==> config.mk <==
export PLATFORM = ihp-sg13g2
export DESIGN_NAME = axi_clint_responder
export DESIGN_NICKNAME = d
export VERILOG_FILES = /design/src/rtl/clint_pkg.sv /design/src/rtl/clint_timebase.sv /design/src/rtl/axi_clint_responder.sv
export SDC_FILE = /design/constraint.sdc
export NUM_CORES = 1
export LEC_CHECK = 0
export BUFFER_PORTS_ARGS = -buffer_cell sg13g2_buf_2
export CORE_UTILIZATION = 57
export CTS_BUF_LIST = sg13g2_buf_16
export CTS_CLUSTER_SIZE = 4
export DETAILED_ROUTE_END_ITERATION = 8
export PLACE_DENSITY_LB_ADDON = 0.3
export SETUP_SLACK_MARGIN = 0.1
export SYNTH_ARGS = -nofsm -noshare
export SYNTH_HDL_FRONTEND = slang
export SYNTH_SLANG_ARGS = --single-unit
==> constraint.sdc <==
create_clock -name clk -period 2.2 [get_ports clk]
set_input_delay 0.66 -clock clk [delete_from_list [all_inputs] [get_ports clk]]
set_output_delay 0.66 -clock clk [all_outputs]
set_load 0.1 [all_outputs]
==> src/rtl/clint_pkg.sv <==
// rtl/clint_pkg.sv - CLINT register offsets, AXI response codes, FSM states and helpers
package clint_pkg;

  localparam logic [15:0] CLINT_MSIP_OFF     = 16'h0000;
  localparam logic [15:0] CLINT_MTIMECMP_OFF = 16'h4000;
  localparam logic [15:0] CLINT_MTIME_OFF    = 16'hBFF8;

  localparam logic [1:0] AXI_RESP_OKAY   = 2'b00;
  localparam logic [1:0] AXI_RESP_SLVERR = 2'b10;

  typedef enum logic { W_IDLE, W_RESP } wr_state_t;
  typedef enum logic { R_IDLE, R_DATA } rd_state_t;

  typedef enum logic [1:0] { REG_NONE, REG_MSIP, REG_MTIMECMP, REG_MTIME } clint_reg_t;

  // word is addr[15:3]; the registers are all 64-bit aligned
  function automatic clint_reg_t clint_decode(input logic [12:0] word, input logic [2:0] size);
    clint_reg_t sel;
    sel = REG_NONE;
    if (size <= 3'd3) begin
      if (word == CLINT_MSIP_OFF[15:3])          sel = REG_MSIP;
      else if (word == CLINT_MTIMECMP_OFF[15:3]) sel = REG_MTIMECMP;
      else if (word == CLINT_MTIME_OFF[15:3])    sel = REG_MTIME;
    end
    return sel;
  endfunction

  function automatic logic [63:0] byte_merge(input logic [63:0] old_val,
                                             input logic [63:0] new_val,
                                             input logic [7:0]  strb);
    logic [63:0] res;
    for (int i = 0; i < 8; i++)
      res[i*8 +: 8] = strb[i] ? new_val[i*8 +: 8] : old_val[i*8 +: 8];
    return res;
  endfunction

endpackage

==> src/rtl/clint_timebase.sv <==
// rtl/clint_timebase.sv - prescaler, mtime/mtimecmp/msip registers and timer interrupt
module clint_timebase
  import clint_pkg::*;
#(
  parameter int TICK_DIV = 100
) (
  input  logic        clk,
  input  logic        rst_n,
  input  logic        wr_en,
  input  clint_reg_t  wr_sel,
  input  logic [63:0] wr_data,
  input  logic [7:0]  wr_strb,
  output logic [63:0] mtime,
  output logic [63:0] mtimecmp,
  output logic        msip,
  output logic        int_m_timer
);

  localparam int PW = (TICK_DIV > 1) ? $clog2(TICK_DIV) : 1;

  logic [PW-1:0] presc;
  logic          tick;
  logic [63:0]   mtime_inc;

  assign tick      = (presc == PW'(TICK_DIV - 1));
  assign mtime_inc = tick ? mtime + 64'd1 : mtime;

  // A write to mtime merges over the incremented value so unwritten bytes still advance
  always_ff @(posedge clk or negedge rst_n) begin
    if (!rst_n) begin
      presc       <= '0;
      mtime       <= '0;
      mtimecmp    <= '1;
      msip        <= 1'b0;
      int_m_timer <= 1'b0;
    end else begin
      presc <= tick ? '0 : presc + PW'(1);
      if (wr_en && wr_sel == REG_MTIME)
        mtime <= byte_merge(mtime_inc, wr_data, wr_strb);
      else
        mtime <= mtime_inc;
      if (wr_en && wr_sel == REG_MTIMECMP)
        mtimecmp <= byte_merge(mtimecmp, wr_data, wr_strb);
      if (wr_en && wr_sel == REG_MSIP && wr_strb[0])
        msip <= wr_data[0];
      int_m_timer <= (mtime >= mtimecmp);
    end
  end

endmodule

==> src/rtl/axi_clint_responder.sv <==
// rtl/axi_clint_responder.sv - AXI4 single-beat slave exposing the CLINT timer registers
module axi_clint_responder
  import clint_pkg::*;
#(
  parameter int ADDR_WIDTH = 32,
  parameter int DATA_WIDTH = 64,
  parameter int TICK_DIV   = 100
) (
  input  logic                  clk,
  input  logic                  reset_n,
  input  logic                  s_awvalid,
  output logic                  s_awready,
  input  logic [ADDR_WIDTH-1:0] s_awaddr,
  input  logic [2:0]            s_awsize,
  input  logic [3:0]            s_awcache,
  input  logic [2:0]            s_awprot,
  input  logic                  s_wvalid,
  output logic                  s_wready,
  input  logic [DATA_WIDTH-1:0] s_wdata,
  input  logic [7:0]            s_wstrb,
  input  logic                  s_wlast,
  output logic                  s_bvalid,
  input  logic                  s_bready,
  output logic [1:0]            s_bresp,
  input  logic                  s_arvalid,
  output logic                  s_arready,
  input  logic [ADDR_WIDTH-1:0] s_araddr,
  input  logic [2:0]            s_arsize,
  input  logic [3:0]            s_arcache,
  input  logic [2:0]            s_arprot,
  output logic                  s_rvalid,
  input  logic                  s_rready,
  output logic [DATA_WIDTH-1:0] s_rdata,
  output logic [1:0]            s_rresp,
  output logic                  s_rlast,
  output logic [63:0]           rdtime,
  output logic                  int_m_timer,
  output logic                  int_m_software
);

  wr_state_t   w_state, w_next;
  rd_state_t   r_state, r_next;
  logic        live;
  logic        aw_held, w_held;
  logic [12:0] aw_word_q;
  logic [2:0]  aw_size_q;
  logic [63:0] wdata_q;
  logic [7:0]  wstrb_q;
  logic        aw_hs, w_hs, ar_hs, do_write;
  clint_reg_t  wr_sel, rd_sel;
  logic [63:0] wr_data;
  logic [7:0]  wr_strb;
  logic [63:0] rd_val;
  logic [63:0] mtime, mtimecmp;
  logic        msip;

  // Readies stay low until the first clock after reset is released
  assign s_bvalid  = (w_state == W_RESP);
  assign s_awready = live && !aw_held && !s_bvalid;
  assign s_wready  = live && !w_held && !s_bvalid;
  assign s_rvalid  = (r_state == R_DATA);
  assign s_rlast   = s_rvalid;
  assign s_arready = live && !s_rvalid;

  assign aw_hs    = s_awvalid && s_awready;
  assign w_hs     = s_wvalid && s_wready;
  assign ar_hs    = s_arvalid && s_arready;
  assign do_write = (w_state == W_IDLE) && (aw_held || aw_hs) && (w_held || w_hs);

  assign wr_sel  = aw_hs ? clint_decode(s_awaddr[15:3], s_awsize) : clint_decode(aw_word_q, aw_size_q);
  assign wr_data = w_hs ? s_wdata : wdata_q;
  assign wr_strb = w_hs ? s_wstrb : wstrb_q;
  assign rd_sel  = clint_decode(s_araddr[15:3], s_arsize);

  always_comb begin
    rd_val = '0;
    case (rd_sel)
      REG_MSIP:     rd_val = {63'd0, msip};
      REG_MTIMECMP: rd_val = mtimecmp;
      REG_MTIME:    rd_val = mtime;
      default:      rd_val = '0;
    endcase
  end

  always_comb begin
    w_next = w_state;
    case (w_state)
      W_IDLE:  if (do_write) w_next = W_RESP;
      W_RESP:  if (s_bready) w_next = W_IDLE;
      default: w_next = W_IDLE;
    endcase
  end

  always_comb begin
    r_next = r_state;
    case (r_state)
      R_IDLE:  if (ar_hs) r_next = R_DATA;
      R_DATA:  if (s_rready) r_next = R_IDLE;
      default: r_next = R_IDLE;
    endcase
  end

  always_ff @(posedge clk or negedge reset_n) begin
    if (!reset_n) begin
      w_state   <= W_IDLE;
      r_state   <= R_IDLE;
      live      <= 1'b0;
      aw_held   <= 1'b0;
      w_held    <= 1'b0;
      aw_word_q <= '0;
      aw_size_q <= '0;
      wdata_q   <= '0;
      wstrb_q   <= '0;
      s_bresp   <= AXI_RESP_OKAY;
      s_rdata   <= '0;
      s_rresp   <= AXI_RESP_OKAY;
    end else begin
      w_state <= w_next;
      r_state <= r_next;
      live    <= 1'b1;
      if (do_write) begin
        aw_held <= 1'b0;
        w_held  <= 1'b0;
        s_bresp <= (wr_sel == REG_NONE) ? AXI_RESP_SLVERR : AXI_RESP_OKAY;
      end else begin
        if (aw_hs) begin
          aw_held   <= 1'b1;
          aw_word_q <= s_awaddr[15:3];
          aw_size_q <= s_awsize;
        end
        if (w_hs) begin
          w_held  <= 1'b1;
          wdata_q <= s_wdata;
          wstrb_q <= s_wstrb;
        end
      end
      if (ar_hs) begin
        s_rdata <= rd_val;
        s_rresp <= (rd_sel == REG_NONE) ? AXI_RESP_SLVERR : AXI_RESP_OKAY;
      end
    end
  end

  clint_timebase #(.TICK_DIV(TICK_DIV)) u_timebase (
    .clk         (clk),
    .rst_n       (reset_n),
    .wr_en       (do_write),
    .wr_sel      (wr_sel),
    .wr_data     (wr_data),
    .wr_strb     (wr_strb),
    .mtime       (mtime),
    .mtimecmp    (mtimecmp),
    .msip        (msip),
    .int_m_timer (int_m_timer)
  );

  assign rdtime         = mtime;
  assign int_m_software = msip;

  logic unused_ok;
  assign unused_ok = ^{s_awaddr[ADDR_WIDTH-1:16], s_awaddr[2:0], s_araddr[ADDR_WIDTH-1:16],
                       s_araddr[2:0], s_awcache, s_awprot, s_arcache, s_arprot, s_wlast};

endmodule

* After elaboration in Yosys (flattened, before gate mapping)
Cells that the tools add are included.
** Word-level totals
- Flip-flop bits (word level) :: 298
- Latch bits :: 0
- Memory bits (writable) :: 0
- ROM bits :: 0
- Input port bits :: 164
- Output and inout port bits :: 140
- Memories :: 0
** Operators by class
- $add $sub $neg :: 2
- $mul :: 0
- Divide/modulo/power cells :: 0
- Magnitude comparators :: 4
- Equality and inequality tests :: 13
- Shift operators :: 0
- Muxes and demuxes :: 39
- Bitwise operators :: 3
- Reduce and logical (&&, ||, !) cells :: 36
** Operators by type and width (count)
- 2-to-1 mux 64 bit :: 3
- case mux 64 bit (3 select lines) :: 1
- 2-to-1 mux 8 bit :: 9
- adder 64 x 1 -> 64 bit, second input constant :: 1
- >= comparator 64 bit :: 1
- == test 13 x 12 -> 1 bit, second input constant :: 3
- == test 13 bit, second input constant :: 3
- logical NOT 13 bit :: 3
- 2-to-1 mux 2 bit :: 15
- AND reduction 2 bit :: 9
- logical AND 1 bit :: 14
- <= comparator 3 x 2 -> 1 bit, second input constant :: 3
- == test 2 bit, second input constant :: 4
- 2-to-1 mux 1 bit :: 8
- adder 7 x 1 -> 7 bit, second input constant :: 1
- == test 7 bit, second input constant :: 1
- 2-to-1 mux 7 bit :: 1
- == test 2 x 1 -> 1 bit, second input constant :: 2
- logical NOT 1 bit :: 4
- logical NOT 2 bit :: 2
- case mux 1 bit (2 select lines) :: 2
- nonzero test 2 bit :: 2
- inverter 1 bit :: 3
- logical OR 1 bit :: 2

* Longest topological paths before layout
- Depth in word-level cells :: 9
- Gate-level depth with buffers :: 12
- Mapped depth without buffers :: 7

* Modules after synthesis
A second synthesis with hierarchy kept.
** Second synthesis, totals
- Cell total of the unflattened synthesis :: 1609
- Area total of the unflattened synthesis :: 28602.7 um^2
** By module, submodules not included
- clint_timebase :: instances 1, cells an instance 970, area each 14449.2 um^2, sequential area each 6711.5 um^2
- axi_clint_responder :: instances 1, cells an instance 639, area each 14153.5 um^2, sequential area each 7691.2 um^2

* Worst setup path before layout
Ideal clock, no wire load.
- Kind :: register to register
- From :: reg w_state, in the netlist s_bvalid
- To :: reg u_timebase.mtimecmp[10]
- Arrival time :: 2310 ps
- Slack :: -232 ps
- Stages on the path, launching flop included :: 13
- Clock period less this slack :: 2432 ps
- Cells stage by stage :: dfrbpq_1 -> nand2b_1 -> buf_2 -> nor2_1 -> a21oi_1 -> a22oi_1 -> buf_4 -> nand3b_1 -> buf_4 -> buf_4 -> nor2_1 -> buf_4 -> mux2_1
** Between the ends
- Word-level cells in the longest chain between the ends :: 8
- Elaborated cells on any way between the ends :: 16
** Ends and longest elaborated chain
- from (decl) :: line axi_clint_responder.sv:41 : wr_state_t w_state, w_next;
- from (signal assigned) :: line axi_clint_responder.sv:118 : w_state <= w_next;
- logical NOT 1 bit (*) :: line axi_clint_responder.sv:59 : assign s_awready = live && !aw_held && !s_bvalid;
- logical AND 1 bit (*) :: line axi_clint_responder.sv:59
- net s_awready :: line axi_clint_responder.sv:12 : output logic s_awready,
- logical AND 1 bit (*) :: line axi_clint_responder.sv:65 : assign aw_hs = s_awvalid && s_awready;
- parallel branches: the longest is 3 deep, another holds 2-to-1 mux 2 bit
- logical AND 1 bit (*) :: line clint_timebase.sv:42 : if (wr_en && wr_sel == REG_MTIMECMP)
- AND reduction 2 bit (no source line) (*)
- to (signal assigned) :: line clint_timebase.sv:43 : mtimecmp <= byte_merge(mtimecmp, wr_data, wr_strb);
- to (decl) :: line clint_timebase.sv:14 : output logic [63:0] mtimecmp,
Mark *: on every way through the listed nets, which the timed path passes.
A chain may end at the register's enable or synchronous reset.

* Final worst setup path
- From :: in s_awaddr[6]
- To :: reg u_timebase.mtimecmp[1]
** Between the ends
- Word-level cells in the longest chain between the ends :: 9
- Elaborated cells on any way between the ends :: 11
** Ends and longest elaborated chain
- from (decl) :: line axi_clint_responder.sv:13 : input logic [ADDR_WIDTH-1:0] s_awaddr,
- == test 13 bit :: line clint_pkg.sv:23 : else if (word == CLINT_MTIME_OFF[15:3]) sel = REG_MTIME;
- 2-to-1 mux 2 bit :: line clint_pkg.sv:23
- 2-to-1 mux 2 bit :: line clint_pkg.sv:22 : else if (word == CLINT_MTIMECMP_OFF[15:3]) sel = REG_MTIMECMP;
- 2-to-1 mux 2 bit (*) :: line clint_pkg.sv:21 : if (word == CLINT_MSIP_OFF[15:3]) sel = REG_MSIP;
- 2-to-1 mux 2 bit (*) :: line clint_pkg.sv:20 : if (size <= 3'd3) begin
- 2-to-1 mux 2 bit (*) :: line axi_clint_responder.sv:70 : assign wr_sel = aw_hs ? clint_decode(s_awaddr[15:3], s_awsize) : clint_decode(aw_word_q, aw_size_q);
- == test 2 bit (*) :: line clint_timebase.sv:42
- logical AND 1 bit (*) :: line clint_timebase.sv:42
- AND reduction 2 bit (no source line) (*)
Mark *: on every way between the ends. The rest lies on a longest branch, timed or not.

==> results.py <==
metrics = {
    "routing": {
        "first_pass_iters": 5,
        "via_per_inst": 6.60,
        "num_vias": 13800,
        "totalWireLength_um": 64900,
        "routedWlPerCell_um": 31.1,
        "ant_nets": 0,
        "drtIter0Drc": 944,
        "drc": 0,
    },
    "critical_path": {
        "path_cells": "buf_2, nor4_1, nand4_1, o21ai_1, a22oi_1, buf_8, nand3b_1, buf_1, nor2_1, buf_8, mux2_1",
        "cp_max_fo": 8,
        "crit_slowest_cell": "nor4_1",
        "crit_required_ps": 2380,
        "end_kind": "flop",
        "path_delay_family": "simple AND/OR/NAND/NOR gates",
        "reg2reg_slack_ps": 260,
        "cp_common_cell": "buf_8",
        "path_buf_inv": 4,
        "worstPathArrival_ps": 2170,
        "crit_path_start_kind": "primary input",
        "max_stage_delay_ps": 250,
        "criticalPathCategory": "primary input to flop",
    },
    "power": {
        "total_power_mw": 20.0,
        "switching_share_pct": 19.6,
        "internal_power_mw": 16.1,
        "power_density_nw_per_um2": 552,
        "ir_drop_mv": 11.2,
        "switching_power_mw": 3.91,
        "p_leak_nw": 1220,
        "power.clock.fraction_pct": 43.1,
        "share_seq_of_total_power_pct": 44.9,
        "comb_power_share_pct": 11.9,
    },
    "grt": {
        "grt_max_degree": 17,
        "antenna_found_initial": 0,
        "overflow": 0,
        "grt.total_usage_pct": 12.2,
        "grt_pass1_wl_um": 99200,
        "grt_pass1_vias": 13900,
    },
    "floorplan": {
        "coreArea_um2": 50700,
        "die_h_um": 263,
        "start_util_pct": 58.3,
        "io_pins": 304,
        "die_w_um": 263,
        "num_tap_cells": 0,
        "die-area_um2": 69100,
        "rows": 59,
    },
    "placement": {
        "place_congestion": 0.556,
        "io_buffers": 244,
        "dp_cells": 1987,
        "detailedPlacementHpwl_um": 49300,
    },
    "cells_and_area": {
        "diodes": 0,
        "finalNonFillerCells": 2087,
        "multi_input_area_um2": 12500,
        "nFillCells": 2166,
        "drive_above_1_share_pct": 20.1,
        "seqCellArea_um2": 14400,
        "fin_util_pct": 71.4,
        "area_growth_pct": 22.3,
        "layout.nets": 2246,
    },
    "sta": {
        "grt_setup_unrepaired": "no",
        "max_slew_margin_pct": 83.8,
        "drv_fanout": 1,
        "finalHoldViolCount": 0,
        "period_minus_slack_ps": 1990,
        "finalSetupViolations": 0,
        "tightestPinTransition_ps": 405,
        "slew_violations": 0,
        "period_share_pct": 90.4,
        "fin_worst_skew_ps": 6.68,
        "clock.fmax_mhz": 503,
    },
    "clock_network": {
        "cts_tree": "done",
        "clock_sinks": 294,
        "cts_htree_levels": 4,
        "postCtsHoldBufs": 0,
        "path_clk_slew_ps": 20,
        "cts_root_buf": "buf_16",
        "cts_buffers": 91,
        "clkLatencyLatePin_ps": 310,
        "clk_path_buf_depth": 3,
    },
    "logic_synthesis": {
        "yosysSeqAreaShare_pct": 48.7,
        "synth_xor_area_share_pct": 5.05,
        "synth_warnings": 1,
        "synthMuxAreaShare_pct": 9.75,
        "synth_comb_area_leader": "simple AND/OR/NAND/NOR gates",
        "syn_area_per_cell_um2": 17.0,
        "yosysUniqueCellTypes": 38,
        "synth_area_um2": 29600,
        "synth-compound-area-share_pct": 11.8,
        "synth_cells": 1743,
        "synth-simple-area-share_pct": 15.6,
        "yosys_register_bits": 294,
    },
    "outcome": {
        "violations": "fanout limit",
        "status": "finished with violations",
    },
    "min_path": {
        "hp-class": "flop to flop",
    },
    "job": {
        "cap_violations": 0,
    },
}
## synth_stat cells, drive strengths merged
| master | count | share of area [%] |
|---|---|---|
| mux2 | 159 | 9.7 |
| a21o | 7 | 0.30 |
| or3 | 4 | 0.17 |
| nor2 | 93 | 2.3 |
| o21ai | 119 | 3.6 |
| nand3b | 1 | 0.043 |
| nand4 | 40 | 1.5 |
| or4 | 5 | 0.25 |
| nand3 | 34 | 1.0 |
| and2 | 42 | 1.3 |
| or2 | 9 | 0.28 |
| a221oi | 7 | 0.34 |
| and4 | 13 | 0.64 |
| nand2 | 113 | 2.8 |
| a21oi | 142 | 4.4 |
| tielo | 1 | 0.025 |
| nand2b | 7 | 0.21 |
| tiehi | 1 | 0.025 |
| buf | 226 | 7.3 |
| xor2 | 38 | 1.9 |
| nor4 | 40 | 1.8 |
| nor3 | 26 | 0.87 |
| dfrbpq | 294 | 49 |
| a22oi | 85 | 3.1 |
| nor2b | 68 | 2.1 |
| and3 | 9 | 0.39 |
| xnor2 | 65 | 3.2 |
| inv | 95 | 1.7 |
## layout make-up
cell class	instances	share of cell area, %
sequential	294	39.8
multi-input combinational	1126	34.6
inverter	95	1.43
clock buffer	97	12.2
clock inverter	1	0.0200
tie	3	0.0601
timing repair buffer	471	12.0
## flip-flops by register name (all words and copies together), names as in the netlist, 7 cells and up
name	cells
wdata_q	64
u_timebase.mtime	64
aw_word_q	13
u_timebase.mtimecmp	64
wstrb_q	8
u_timebase.presc	7
s_rdata	64
## worst register-to-register path: stages, from the launching register on
cell and delay (ps):
dfrbpq_1 250, nand3_1 140, nor4_1 290, nand4_1 320, nor4_2 140, buf_1 240, nand4_1 190, xnor2_1 130
mux2_1 120
## layout by cell type, fill, tap and decap left out, types with 10 or more instances in the layout
cell	n
mux2_1	159
nor4_1	30
buf_2	273
buf_8	24
xnor2_1	65
nor2_1	91
nand4_1	40
a22oi_1	85
and2_1	41
o21ai_1	119
inv_1	95
a21oi_1	139
nor4_2	10
nor3_1	23
nor2b_1	67
dfrbpq_1	294
nand2_1	113
buf_16	97
and4_1	13
nand3_1	34
buf_1	169
xor2_1	38
## power by group through the flow
stage	clock network, mW	logic (mW)	registers (mW)
6_report	8.61	2.39	8.97
3_3_place_gp	0	2.27	8.96
3_5_place_dp	0	2.33	9.00
2_1_floorplan	0	1.76	8.90
4_1_cts	8.63	2.37	8.97
5_1_grt	8.87	2.60	9.05
## kinds of logic after synthesis
logic type / Yosys count
multiplexers: 159
other: 2
AO/OA/AOI/OAI: 360
AND/OR/NAND/NOR: 504
flip-flops: 294
buffers and inverters: 321
XOR/XNOR: 103
## layer usage
layer   share of wire, %  track usage, %  routed length, um  vias up
Metal1                 -               -                  -     6853
Metal3                44            19.3              28500      460
Metal2                51            30.2              33300     6460
Metal4               4.8           0.224               3120        9
Metal5              0.11               0                 73        -
## stage by stage
step                worst slack [ps]  setup TNS (ps)  cell area (um2)  hold WS (ps)
floorplan                        126               0            29600           244
global placement               -34.2            -711            31800           254
detailed placement             -99.2           -4480            31800           256
CTS                              165               0            36200           263
global route                     112               0            36200           277
finish                           210               0            36200           266
## repair_timing
item | in CTS | in global routing
hold endpoints to repair | 0 | 0
setup buffers | 0 | 2
endpoints found under the setup margin | 0 | 4
resized for setup | 0 | 1
## final timing paths
kind,from,endpoint,depth (start not counted)
worst min register to register,u_timebase.presc[0]$_DFF_PN0_,u_timebase.presc[0]$_DFF_PN0_,1
min in group asynchronous,reset_n,s_rdata[1]$_DFFE_PN0P_,2
max in group asynchronous,reset_n,wdata_q[29]$_DFFE_PN0N_,4
worst max register to register,u_timebase.mtime[43]$_DFF_PN0_,u_timebase.mtime[58]$_DFF_PN0_,8
worst min-delay path,u_timebase.presc[0]$_DFF_PN0_,u_timebase.presc[0]$_DFF_PN0_,1
worst max-delay path,s_awaddr[6],u_timebase.mtimecmp[1]$_DFFE_PN1P_,11
Note: power is estimated with default switching activity, not from simulation.
